**src/rtl/seven_seg_pkg.sv**
```systemverilog
// Shared constants for the 7-segment scan controller: blank code, active-low
// digit table ({g,f,e,d,c,b,a}) and the scan state enum.
package seven_seg_pkg;

  localparam logic [6:0] SEG_BLANK = 7'h7F;

  // Entry d is the active-low segment pattern for decimal digit d.
  localparam logic [9:0][6:0] DIGIT_SEG = {
    7'h10, 7'h00, 7'h78, 7'h02, 7'h12,
    7'h19, 7'h30, 7'h24, 7'h79, 7'h40
  };

  typedef enum logic {ST_BLANK, ST_SHOW} state_t;

  function automatic logic [6:0] bcd_to_seg(input logic [3:0] bcd);
    if (bcd <= 4'd9) return DIGIT_SEG[bcd];
    return SEG_BLANK;
  endfunction

endpackage

```
**src/rtl/bcd_seg_decode.sv**
```systemverilog
// Registered BCD to 7-segment decoder, one cycle of latency.
// Codes 10-15 decode to all segments off.
module bcd_seg_decode
  import seven_seg_pkg::*;
(
  input  logic       clock,
  input  logic       reset,
  input  logic [3:0] bcd,
  output logic [6:0] seg
);

  always_ff @(posedge clock) begin
    if (reset) seg <= SEG_BLANK;
    else       seg <= bcd_to_seg(bcd);
  end

endmodule

```
**src/rtl/seven_seg_scan_ctrl.sv**
```systemverilog
// Time-multiplexed N-digit common-anode 7-segment scan controller with dead-time
// blanking and frame-synchronous display updates. Macro: LEADING_ZERO_BLANK_EN.
module seven_seg_scan_ctrl
  import seven_seg_pkg::*;
#(
  parameter int N_DIGITS     = 4,
  parameter int DWELL_CYCLES = 50000,
  parameter int DEAD_CYCLES  = 16
) (
  input  logic                  clock,
  input  logic                  reset,
  input  logic                  load,
  input  logic [4*N_DIGITS-1:0] bcd_in,
  output logic [6:0]            out_7seg,
  output logic [N_DIGITS-1:0]   digit_en,
  output logic                  frame_done,
  output state_t                state_dbg
);

  localparam int MAX_LEN = (DWELL_CYCLES > DEAD_CYCLES) ? DWELL_CYCLES : DEAD_CYCLES;
  localparam int CNT_W   = $clog2(MAX_LEN);
  localparam int IDX_W   = $clog2(N_DIGITS);
  localparam logic [IDX_W-1:0] LAST_IDX = IDX_W'(N_DIGITS - 1);

  // The counter reloads to 0 and counts down through wrap-around; a phase of
  // length L ends on the cycle where it reads -(L-1).
  localparam logic [CNT_W-1:0] DEAD_END  = -(CNT_W'(DEAD_CYCLES - 1));
  localparam logic [CNT_W-1:0] DWELL_END = -(CNT_W'(DWELL_CYCLES - 1));

  state_t             state, state_nxt;
  logic [CNT_W-1:0]   cnt, cnt_nxt;
  logic [IDX_W-1:0]   idx, idx_nxt;
  logic               phase_last;

  logic [4*N_DIGITS-1:0] disp, pend;
  logic                  pend_v;
  logic [3:0]            nib [N_DIGITS];
  logic [3:0]            cur_nib;
  logic [6:0]            dec_seg;
  logic [N_DIGITS-1:0]   lz_mask;

  always_ff @(posedge clock) begin
    if (reset) begin
      state <= ST_BLANK;
      cnt   <= '0;
      idx   <= '0;
    end else begin
      state <= state_nxt;
      cnt   <= cnt_nxt;
      idx   <= idx_nxt;
    end
  end

  always_comb begin
    state_nxt  = state;
    cnt_nxt    = cnt - 1'b1;
    idx_nxt    = idx;
    phase_last = (state == ST_BLANK) ? (cnt == DEAD_END) : (cnt == DWELL_END);
    if (phase_last) begin
      cnt_nxt = '0;
      if (state == ST_BLANK) begin
        state_nxt = ST_SHOW;
      end else begin
        state_nxt = ST_BLANK;
        idx_nxt   = (idx == LAST_IDX) ? '0 : idx + 1'b1;
      end
    end
  end

  assign frame_done = (state == ST_SHOW) && (idx == LAST_IDX) && phase_last;
  assign state_dbg  = state;

  // Loads park in the shadow register; the display register only moves at frame end.
  always_ff @(posedge clock) begin
    if (reset) begin
      disp   <= '1;
      pend   <= '0;
      pend_v <= 1'b0;
    end else if (frame_done) begin
      if (load)        disp <= bcd_in;
      else if (pend_v) disp <= pend;
      pend_v <= 1'b0;
    end else if (load) begin
      pend   <= bcd_in;
      pend_v <= 1'b1;
    end
  end

  always_comb begin
    for (int k = 0; k < N_DIGITS; k++) nib[k] = disp[4*k +: 4];
  end

  assign cur_nib = nib[idx];

  bcd_seg_decode u_dec (
    .clock (clock),
    .reset (reset),
    .bcd   (cur_nib),
    .seg   (dec_seg)
  );

`ifdef LEADING_ZERO_BLANK_EN
  logic lead;
  // Walk down from the MSD; a zero stays suppressed while everything above is 0 or blank.
  always_comb begin
    lz_mask = '0;
    lead    = 1'b1;
    for (int k = N_DIGITS - 1; k >= 1; k--) begin
      lz_mask[k] = lead && (nib[k] == 4'h0);
      lead       = lead && ((nib[k] == 4'h0) || (nib[k] > 4'd9));
    end
  end
`else
  assign lz_mask = '0;
`endif

  // Outputs are registered from the next state so they line up with the FSM phase.
  always_ff @(posedge clock) begin
    if (reset) begin
      out_7seg <= SEG_BLANK;
      digit_en <= '1;
    end else begin
      out_7seg <= SEG_BLANK;
      digit_en <= '1;
      if (state_nxt == ST_SHOW) begin
        digit_en[idx_nxt] <= 1'b0;
        if (!lz_mask[idx_nxt]) out_7seg <= dec_seg;
      end
    end
  end

endmodule

```
**config.mk**
```make
export PLATFORM = asap7
export DESIGN_NAME = seven_seg_scan_ctrl
export DESIGN_NICKNAME = d
export VERILOG_FILES = /design/src/rtl/seven_seg_pkg.sv /design/src/rtl/bcd_seg_decode.sv /design/src/rtl/seven_seg_scan_ctrl.sv
export SDC_FILE = /design/constraint.sdc
export NUM_CORES = 1
export LEC_CHECK = 0
export BUFFER_PORTS_ARGS = -buffer_cell BUFx3_ASAP7_75t_R
export CAP_MARGIN = 30
export CELL_PAD_IN_SITES_DETAIL_PLACEMENT = 1
export CELL_PAD_IN_SITES_GLOBAL_PLACEMENT = 1
export CORE_AREA = 0.8 0.8 11.3 11.5
export CORNER = WC
export CTS_CLUSTER_SIZE = 25
export DETAILED_ROUTE_END_ITERATION = 8
export DIE_AREA = 0 0 12.1 12.3
export PLACE_DENSITY_LB_ADDON = 0.1
export SETUP_SLACK_MARGIN = 10.0
export SYNTH_ARGS = -nofsm -noshare
export SYNTH_HDL_FRONTEND = slang
export SYNTH_HIERARCHICAL = 1
export SYNTH_MINIMUM_KEEP_SIZE = 0
export SYNTH_SLANG_ARGS = --single-unit
```
**constraint.sdc**
```tcl
# times in ps, capacitances in fF
create_clock -name clock -period 560 [get_ports clock]
set_clock_uncertainty 10 [all_clocks]
set_input_delay 112 -clock clock [delete_from_list [all_inputs] [get_ports clock]]
set_output_delay 112 -clock clock [all_outputs]
set_load 0.5 [all_outputs]
```
==> qor.yml, run 1 <==
status: "finished, final reports clean"
synth-async-reset-ratio_pct: 0
overflow: 0
hold_path.class: "input port to register"
cts_tree: "built"
drtIter0Drc: 56
wl_m2_um: 366
n_antenna_cell: 0
io_pins: 32
slew_viol_final: 0
clk_pin_slew_ps: 50
route.m4.wl_um: 37
grt_start_max_net_pins: 52
peakVddDrop_uv: 2010
cts_sinks: 70
cp.required_ps: 438
critPathCaptureType: "output port"
slew_headroom_pct: 36.6
detail-route-antenna-nets: 0
critPathLaunchType: "register"
hold_viol_final: 0
drc: 0
via_per_inst: 6.21
finalSetupTns_ps: 0
grt_pass1_wl_mm: 1.37
htree_levels: 3
yosysSeqAreaShare_pct: 40.5
cts_made_buffers: 9
area_delta_synth_final_pct: 9.45
dr.pass1.iters: 3
power_leakage_uw: 0.658
crit_type: "register to output port"
post-route-period-util_pct: 93.5
grt_pass1_vias: 3106
totalWireLength_um: 807
cp_top_family: "flip-flops"
gp_congestion: 0.523
syn-num-nets: 417
syn_inst: 398
yosysUniqueCellTypes: 32
track_usage_pct: 7.06
num_vias: 3107
total_power_uw: 261
worst-path-buf-inv: 3
cp_cell_sequence: "BUFx2 -> OR5x1 -> AO211x2 -> INVx1 -> BUFx3"
worst_pin_slew_ps: 203
core_region_area_um2: 110
layout_min_cycle_time_ps: 524
routedWlPerCell_um: 1.61
fill_cells: 744
dieArea_um2: 149
slowest_stage: "DFFHQNx1"
yosys_warnings: 33
io_buffers: 31
clock-root-buffer: "BUFx2"
synth_flop_cell: "DFFHQNx1"
slowest_delay_ps: 95
dr_wl_m3_um: 382
finalSetupViolCount: 0
clk_latency_ps: 99
clock_path_buffers: 2
start_util_pct: 45.7
path_max_fanout: 4
synthesis.area_um2: 50.4
synth-seq-cells: 70
nets: 436
dp_hpwl_um: 576
fin_util_pct: 50.1
rsz0062_at_grt: "false"
p_per_area_nw_per_um2: 4730
maxCapViolCount: 0
avgSynthCellArea_um2: 0.127
die-height_um: 12.3
dieWidth_um: 12.1
max_freq_ghz: 1.91
holdBufCountCts: 0
layout-drive-gt1-share_pct: 35.8
cp.arrival_ps: 402
row_count: 39
worst paths after layout:
check             from    endpoint  slack (ps)  cells past startpoint
max          state_dbg  frame_done          36                      5
min reg2reg    disp[4]     disp[4]          65                      1
max reg2reg     cnt[4]     cnt[14]          49                      8
min              reset   state_dbg          45                      2
cell type report:
type,instances,area [um2],area share (%)
repair buffers,51,4.23,7.66
flip-flops and latches,70,20.4,37.0
inverters,51,2.26,4.09
multi-input cells,234,24.3,44.0
clock inverters,1,0.0729,0.132
well taps,78,2.27,4.12
clock buffers,15,1.68,3.04
power breakdown:
group	total (uW)	switching (uW)	leakage, uW	internal [uW]
Clock	80.4	39.7	0.0293	40.7
Sequential	134	6.74	0.213	127
Combinational	46.7	19.0	0.416	27.4
Total	261	65.4	0.658	195
flip-flops by register name, summed over array words and instances, names as in the netlist:
signal     flops
pend_v         1
out_7seg       7
state_dbg      1
u_dec/seg      7
disp          16
idx            2
cnt           16
pend          16
digit_en       4
cell families after synthesis:
logic type / count (synthesis) / synth area share [%]
AND/OR/NAND/NOR: 101 / 18.4
buffers and inverters: 94 / 11.4
XOR/XNOR: 9 / 2.86
flip-flops: 70 / 40.5
AO/OA/AOI/OAI: 124 / 26.9
through the flow:
stage | std cells | worst slack [ps] | area [um2] | hold slack, ps
after floorplan | 398 | 91.4 | 50.4 | 62.9
after global placement | 471 | 80.3 | 52.5 | 66.0
after detailed placement | 471 | 76.9 | 52.5 | 65.9
after CTS | 495 | 16.2 | 54.9 | 38.8
after global routing | 500 | 11.0 | 55.2 | 33.2
final | 500 | 36.2 | 55.2 | 44.6
timing repair:
action,CTS,global route
gates resized for setup,0,0
endpoints found under the hold margin,0,0
pin swaps,1,3
setup endpoints to repair,1,1
setup buffers,8,5
routing by layer:
metal | track usage (%) | share of wire [%] | vias to the layer above
M1 | - | - | 1363
M2 | 16.1 | 45 | 1637
M3 | 13.6 | 47 | 84
M4 | 1.94 | 4.6 | 23
M5 | 2.93 | 2.5 | 0
M6 | 0 | 0 | 0
M7 | 0 | 0 | -
synth_stat cells, types with 9 or more instances:
| library cell | n | area [um2] |
|---|---|---|
| OAI21x1 | 23 | 2.68 |
| AND2x2 | 11 | 0.962 |
| AND3x1 | 9 | 0.787 |
| BUFx2 | 31 | 2.26 |
| AO21x1 | 42 | 3.67 |
| BUFx3 | 9 | 0.787 |
| OA21x2 | 25 | 2.55 |
| INVx1 | 49 | 2.14 |
| OR3x1 | 27 | 2.36 |
| DFFHQNx1 | 70 | 20.4 |
| NAND2x1 | 24 | 2.10 |
| OA211x2 | 22 | 2.57 |
worst reg2reg max path: stages, from the launching register on:
cell	delay, ps
DFFHQNx1	94
OR2x2	42
OR5x1	78
BUFx2	38
BUFx2	29
AO211x2	55
BUFx3	57
AND2x2	61
AND2x2	45
placed cells by master, fill, tap and decap left out, drive strengths merged, types with 7 or more instances in the layout:
cell type	Yosys	layout
NAND2	25	25
OA21	25	25
INV	51	52
OA211	22	22
BUF	43	66
AO21	42	42
OR2	9	9
AND3	9	9
OR3	27	27
AND2	11	11
XNOR2	8	8
OAI21	23	23
NOR2	7	7
DFFHQN	70	70
Note: power is estimated with default switching activity, not from simulation.
==> inputs of run 2 (changes only) <==
- PLACE_DENSITY: not set -> 0.77
- PLACE_DENSITY_LB_ADDON: 0.1 -> not set
==> qor.yml, run 2 (synthesized netlist as in run 1, its figures left out) <==
status: "finished, final reports clean"
use_m3_pct: 15.0
r2r_end: "pend[1]"
detail-route-antenna-nets: 0
io_buffers: 31
m4_usage_pct: 1.65
area_delta_synth_final_pct: 9.77
peakVddDrop_uv: 2920
p_int_uw: 198
max_freq_ghz: 1.89
start_util_pct: 45.7
dp_hpwl_um: 581
r2r_setup_slack_ps: 77
row_count: 39
busiest_layer: "M2"
maxCapViolCount: 0
layout-drive-gt1-share_pct: 36.1
clockPowerShare_pct: 31.3
clock_path_buffers: 2
slew_viol_final: 0
gp_congestion: 0.527
rsz0062_at_grt: "false"
hold_depth: 2
timing.rr.start: "cnt[7]"
largestRegisters: "cnt (16), disp (16), pend (16)"
nets: 438
min_to: "state_dbg"
grt_start_max_net_pins: 47
cp.required_ps: 438
layout_commonest_cell: "DFFHQNx1"
p_switching_uw: 66.1
grt_pass1_vias: 3189
total_power_uw: 265
totalWireLength_um: 836
cts_tree: "built"
use_m2_pct: 15.3
fill_cells: 756
routedWlPerCell_um: 1.67
power_leakage_uw: 0.662
cts_made_buffers: 9
hold_path.class: "input port to register"
dieWidth_um: 12.1
core_region_area_um2: 110
rr_worst_depth: 7
final_cell_mix: "DFFHQNx1 (70), INVx1 (49), AO21x1 (42)"
worst_pin_slew_ps: 202
p_comb_share_pct: 17.9
via_per_inst: 6.39
clock-root-buffer: "BUFx2"
finalSetupTns_ps: 0
dr.pass1.iters: 4
finalSetupViolCount: 0
cp.arrival_ps: 407
layout_min_cycle_time_ps: 529
dieArea_um2: 149
p_per_area_nw_per_um2: 4780
crit_type: "register to output port"
p_sw_share_pct: 25.0
min_from: "reset"
n_antenna_cell: 0
clk_pin_slew_ps: 53
drc: 0
clk_latency_ps: 97
critPathCaptureType: "output port"
grt_pass1_wl_mm: 1.40
path_max_fanout: 2
track_usage_pct: 7.19
ctsResizeCount: 0
num_vias: 3206
post-route-period-util_pct: 94.4
critPathLaunchType: "register"
cts_sinks: 70
seqPwrFrac_pct: 50.7
htree_levels: 3
overflow: 0
die-height_um: 12.3
drtIter0Drc: 92
slew_headroom_pct: 37.0
hold_viol_final: 0
io_pins: 32
## run 2: stage by stage
stage | cell area, um2 | utilization (%) | std cells | setup slack [ps] | hold WS [ps]
2_1_floorplan | 50.4 | - | 398 | 91.4 | 62.9
3_3_place_gp | 52.6 | 47.6 | 472 | 85.8 | 66.5
3_5_place_dp | 52.6 | 47.6 | 472 | 77.8 | 67.0
4_1_cts | 55.0 | 49.9 | 497 | 18.8 | 39.9
5_1_grt | 55.4 | 50.2 | 502 | 8.83 | 31.9
6_report | 55.4 | 50.2 | 502 | 31.2 | 44.0
## run 2: power groups by stage
stage / registers (uW) / logic [uW] / clock network, uW
CTS: 134 / 46.4 / 83.9
finish: 134 / 47.5 / 82.9
floorplan: 139 / 39.6 / 0
global route: 135 / 49.7 / 88.1
detailed placement: 141 / 42.0 / 0
global placement: 141 / 41.2 / 0
## run 2: worst max-delay path, stage by stage, from the launching register on
cell and delay (ps):
DFFHQNx1 92, OR3x1 54, OR5x1 78, AO211x2 46, INVx1 16, BUFx3 24
## run 2: worst max-delay path by stage
| stage | from | to | slack [ps] | cells past startpoint |
|---|---|---|---|---|
| after floorplan | cnt[0] | pend[7] | 91 | 7 |
| after global placement | cnt[0] | pend[12] | 86 | 6 |
| after detailed placement | cnt[0] | pend[11] | 78 | 6 |
| after CTS | cnt[4] | frame_done | 19 | 5 |
| after global routing | cnt[4] | frame_done | 9 | 5 |
| final | cnt[7] | frame_done | 31 | 5 |
## run 2: layout make-up
class	count	area [um2]	share of cell area (%)
tap	78	2.27	4.11
sequential	70	20.4	36.9
clock buffer	15	1.72	3.11
multi-input combinational	234	24.3	43.9
timing repair buffer	53	4.34	7.85
inverter	51	2.26	4.08
clock inverter	1	0.0729	0.132
## run 2: timing repair
item                       in CTS  in global routing
pin swaps                       1                  2
setup buffers                   9                  5
setup endpoints to repair       1                  1
hold buffers                    0                  0
## run 2: layer usage
layer / vias to the layer above / routed length (um)
M1: 1367 / -
M2: 1720 / 349
M3: 101 / 426
M4: 18 / 38
M5: 0 / 22
M6: 0 / 0
M7: - / 0
==> inputs of run 3 (changes only) <==
- ABC_AREA: not set -> 1
- CORE_AREA: 0.8 0.8 11.3 11.5 -> 0.8 0.8 11.6 11.8
- DIE_AREA: 0 0 12.1 12.3 -> 0 0 12.4 12.6
- PLACE_DENSITY: 0.77 -> 0.78
==> qor.yml, run 3 <==
cp.required_ps: 438
core_region_area_um2: 116
dr.pass1.iters: 4
synth_flop_cell: "DFFHQNx1"
die-height_um: 12.6
yosys_warnings: 33
overflow: 0
clk_pin_slew_ps: 36
path_max_fanout: 5
synth_compound_area_share_pct: 19.6
status: "finished, final reports clean"
synth_top_area_share_pct: 37.8
slew_viol_final: 0
drc: 0
peakVddDrop_uv: 2310
gp_congestion: 0.507
clk_latency_ps: 92
dieArea_um2: 156
grt_start_max_net_pins: 33
via_per_inst: 5.89
yosys.area_share.simple_pct: 32.0
track_usage_pct: 7.06
n_antenna_cell: 0
drtIter0Drc: 45
dieWidth_um: 12.4
crit_type: "register to output port"
synth_xor_area_share_pct: 2.11
syn-num-nets: 448
area_delta_synth_final_pct: 11.8
clock-root-buffer: "BUFx4"
nets: 485
avgSynthCellArea_um2: 0.126
max_freq_ghz: 1.89
power_leakage_uw: 0.729
synth_most_common_cell: "DFFHQNx1"
cp.arrival_ps: 407
largestRegisters: "cnt (16), disp (16), pend (16)"
hold_viol_final: 0
rsz0062_at_grt: "false"
final_cell_mix: "DFFHQNx1 (69), NOR2x1 (51), INVx1 (50)"
row_count: 40
layout_commonest_cell: "DFFHQNx1"
io_buffers: 31
finalSetupTns_ps: 0
fill_cells: 811
cts_sinks: 70
layout-drive-gt1-share_pct: 29.5
start_util_pct: 46.5
post-synth-top-area-cell: "DFFHQNx1"
synth-seq-cells: 70
regArea_um2: 20.4
num_vias: 3246
yosysSeqAreaShare_pct: 37.8
syn_inst: 429
grt_pass1_vias: 3344
io_pins: 32
clock_path_buffers: 2
multi_input_area_um2: 29.1
dp_hpwl_um: 623
critPathCaptureType: "output port"
synth-adder-area-share_pct: 0
p_per_area_nw_per_um2: 4570
maxCapViolCount: 0
htree_levels: 3
post-route-period-util_pct: 94.4
hold_path.class: "input port to register"
synth.area.top_cells: "DFFHQNx1 (38%), NOR2x1 (8.4%), NAND2x1 (7.0%), AOI21x1 (6.1%), AO21x1 (6.0%)"
grt_pass1_wl_mm: 1.43
synth_comb_area_leader: "simple AND/OR/NAND/NOR gates"
cts_made_buffers: 9
yosysUniqueCellTypes: 27
totalWireLength_um: 834
layout_min_cycle_time_ps: 529
worst_pin_slew_ps: 205
synthesis.area_um2: 54.0
routedWlPerCell_um: 1.51
critPathLaunchType: "register"
finalSetupViolCount: 0
detail-route-antenna-nets: 0
synth-async-reset-ratio_pct: 0
synth_common_cells: "DFFHQNx1 (70), NOR2x1 (52), INVx1 (51)"
whs_ps: 39.6
cts_tree: "built"
slew_headroom_pct: 36.0
run 3: cells by family (layout without fill, tap and decap cells):
group	after synthesis	after routing
buffers and inverters	80	122
AO/OA/AOI/OAI	101	101
XOR/XNOR	7	7
flip-flops	70	70
AND/OR/NAND/NOR	171	171
run 3: layer usage:
| layer | up-vias | global-route usage (%) | wire [um] |
|---|---|---|---|
| M6 | 0 | 0 | 0 |
| M1 | 1417 | - | - |
| M4 | 24 | 2.15 | 41 |
| M3 | 82 | 14.2 | 416 |
| M7 | - | 0 | 0 |
| M5 | 0 | 3.07 | 25 |
| M2 | 1723 | 15.1 | 351 |
run 3: critical path, cell delays in order (launching register included):
cell and delay [ps]:
DFFHQNx2 115, BUFx3 50, XNOR2x1 40, NOR2x1 30, AND4x1 50, BUFx3 27
run 3: area by class of cell:
class / count / share of cell area (%)
Sequential cell: 70 / 33.9
Tap cell: 80 / 3.87
Timing Repair Buffer: 47 / 6.57
Clock buffer: 12 / 2.39
Clock inverter: 4 / 0.532
Inverter: 59 / 4.59
Multi-Input combinational cell: 279 / 48.2
run 3: timing repair:
item	in CTS	in global routing
pin swaps	0	4
resized for setup	1	3
endpoints found under the setup margin	1	1
setup buffers	7	1
hold buffers	0	0
run 3: worst paths after layout:
kind         depth (start not counted)       from          to  slack (ps)
max reg2reg                          9  state_dbg    pend[10]          64
min                                  3  bcd_in[8]     pend[8]          40
min reg2reg                          2   disp[15]    disp[15]          87
max                                  5  state_dbg  frame_done          31
run 3: through the flow:
step | instance area [um2] | cells | utilization [%] | setup slack [ps] | power (uW)
2_1_floorplan | 54.0 | 429 | - | 103 | 190
3_3_place_gp | 57.8 | 527 | 49.8 | 64.2 | 195
3_5_place_dp | 57.8 | 527 | 49.8 | 51.2 | 196
4_1_cts | 60.1 | 550 | 51.8 | 13.3 | 278
5_1_grt | 60.3 | 551 | 52.0 | 10.8 | 285
6_report | 60.3 | 551 | 52.0 | 31.3 | 275
run 3: power breakdown:
part           internal, uW  switching (uW)
clock network          39.4            42.2
logic                  26.4            30.5
registers               127            9.04
total                   193            81.7
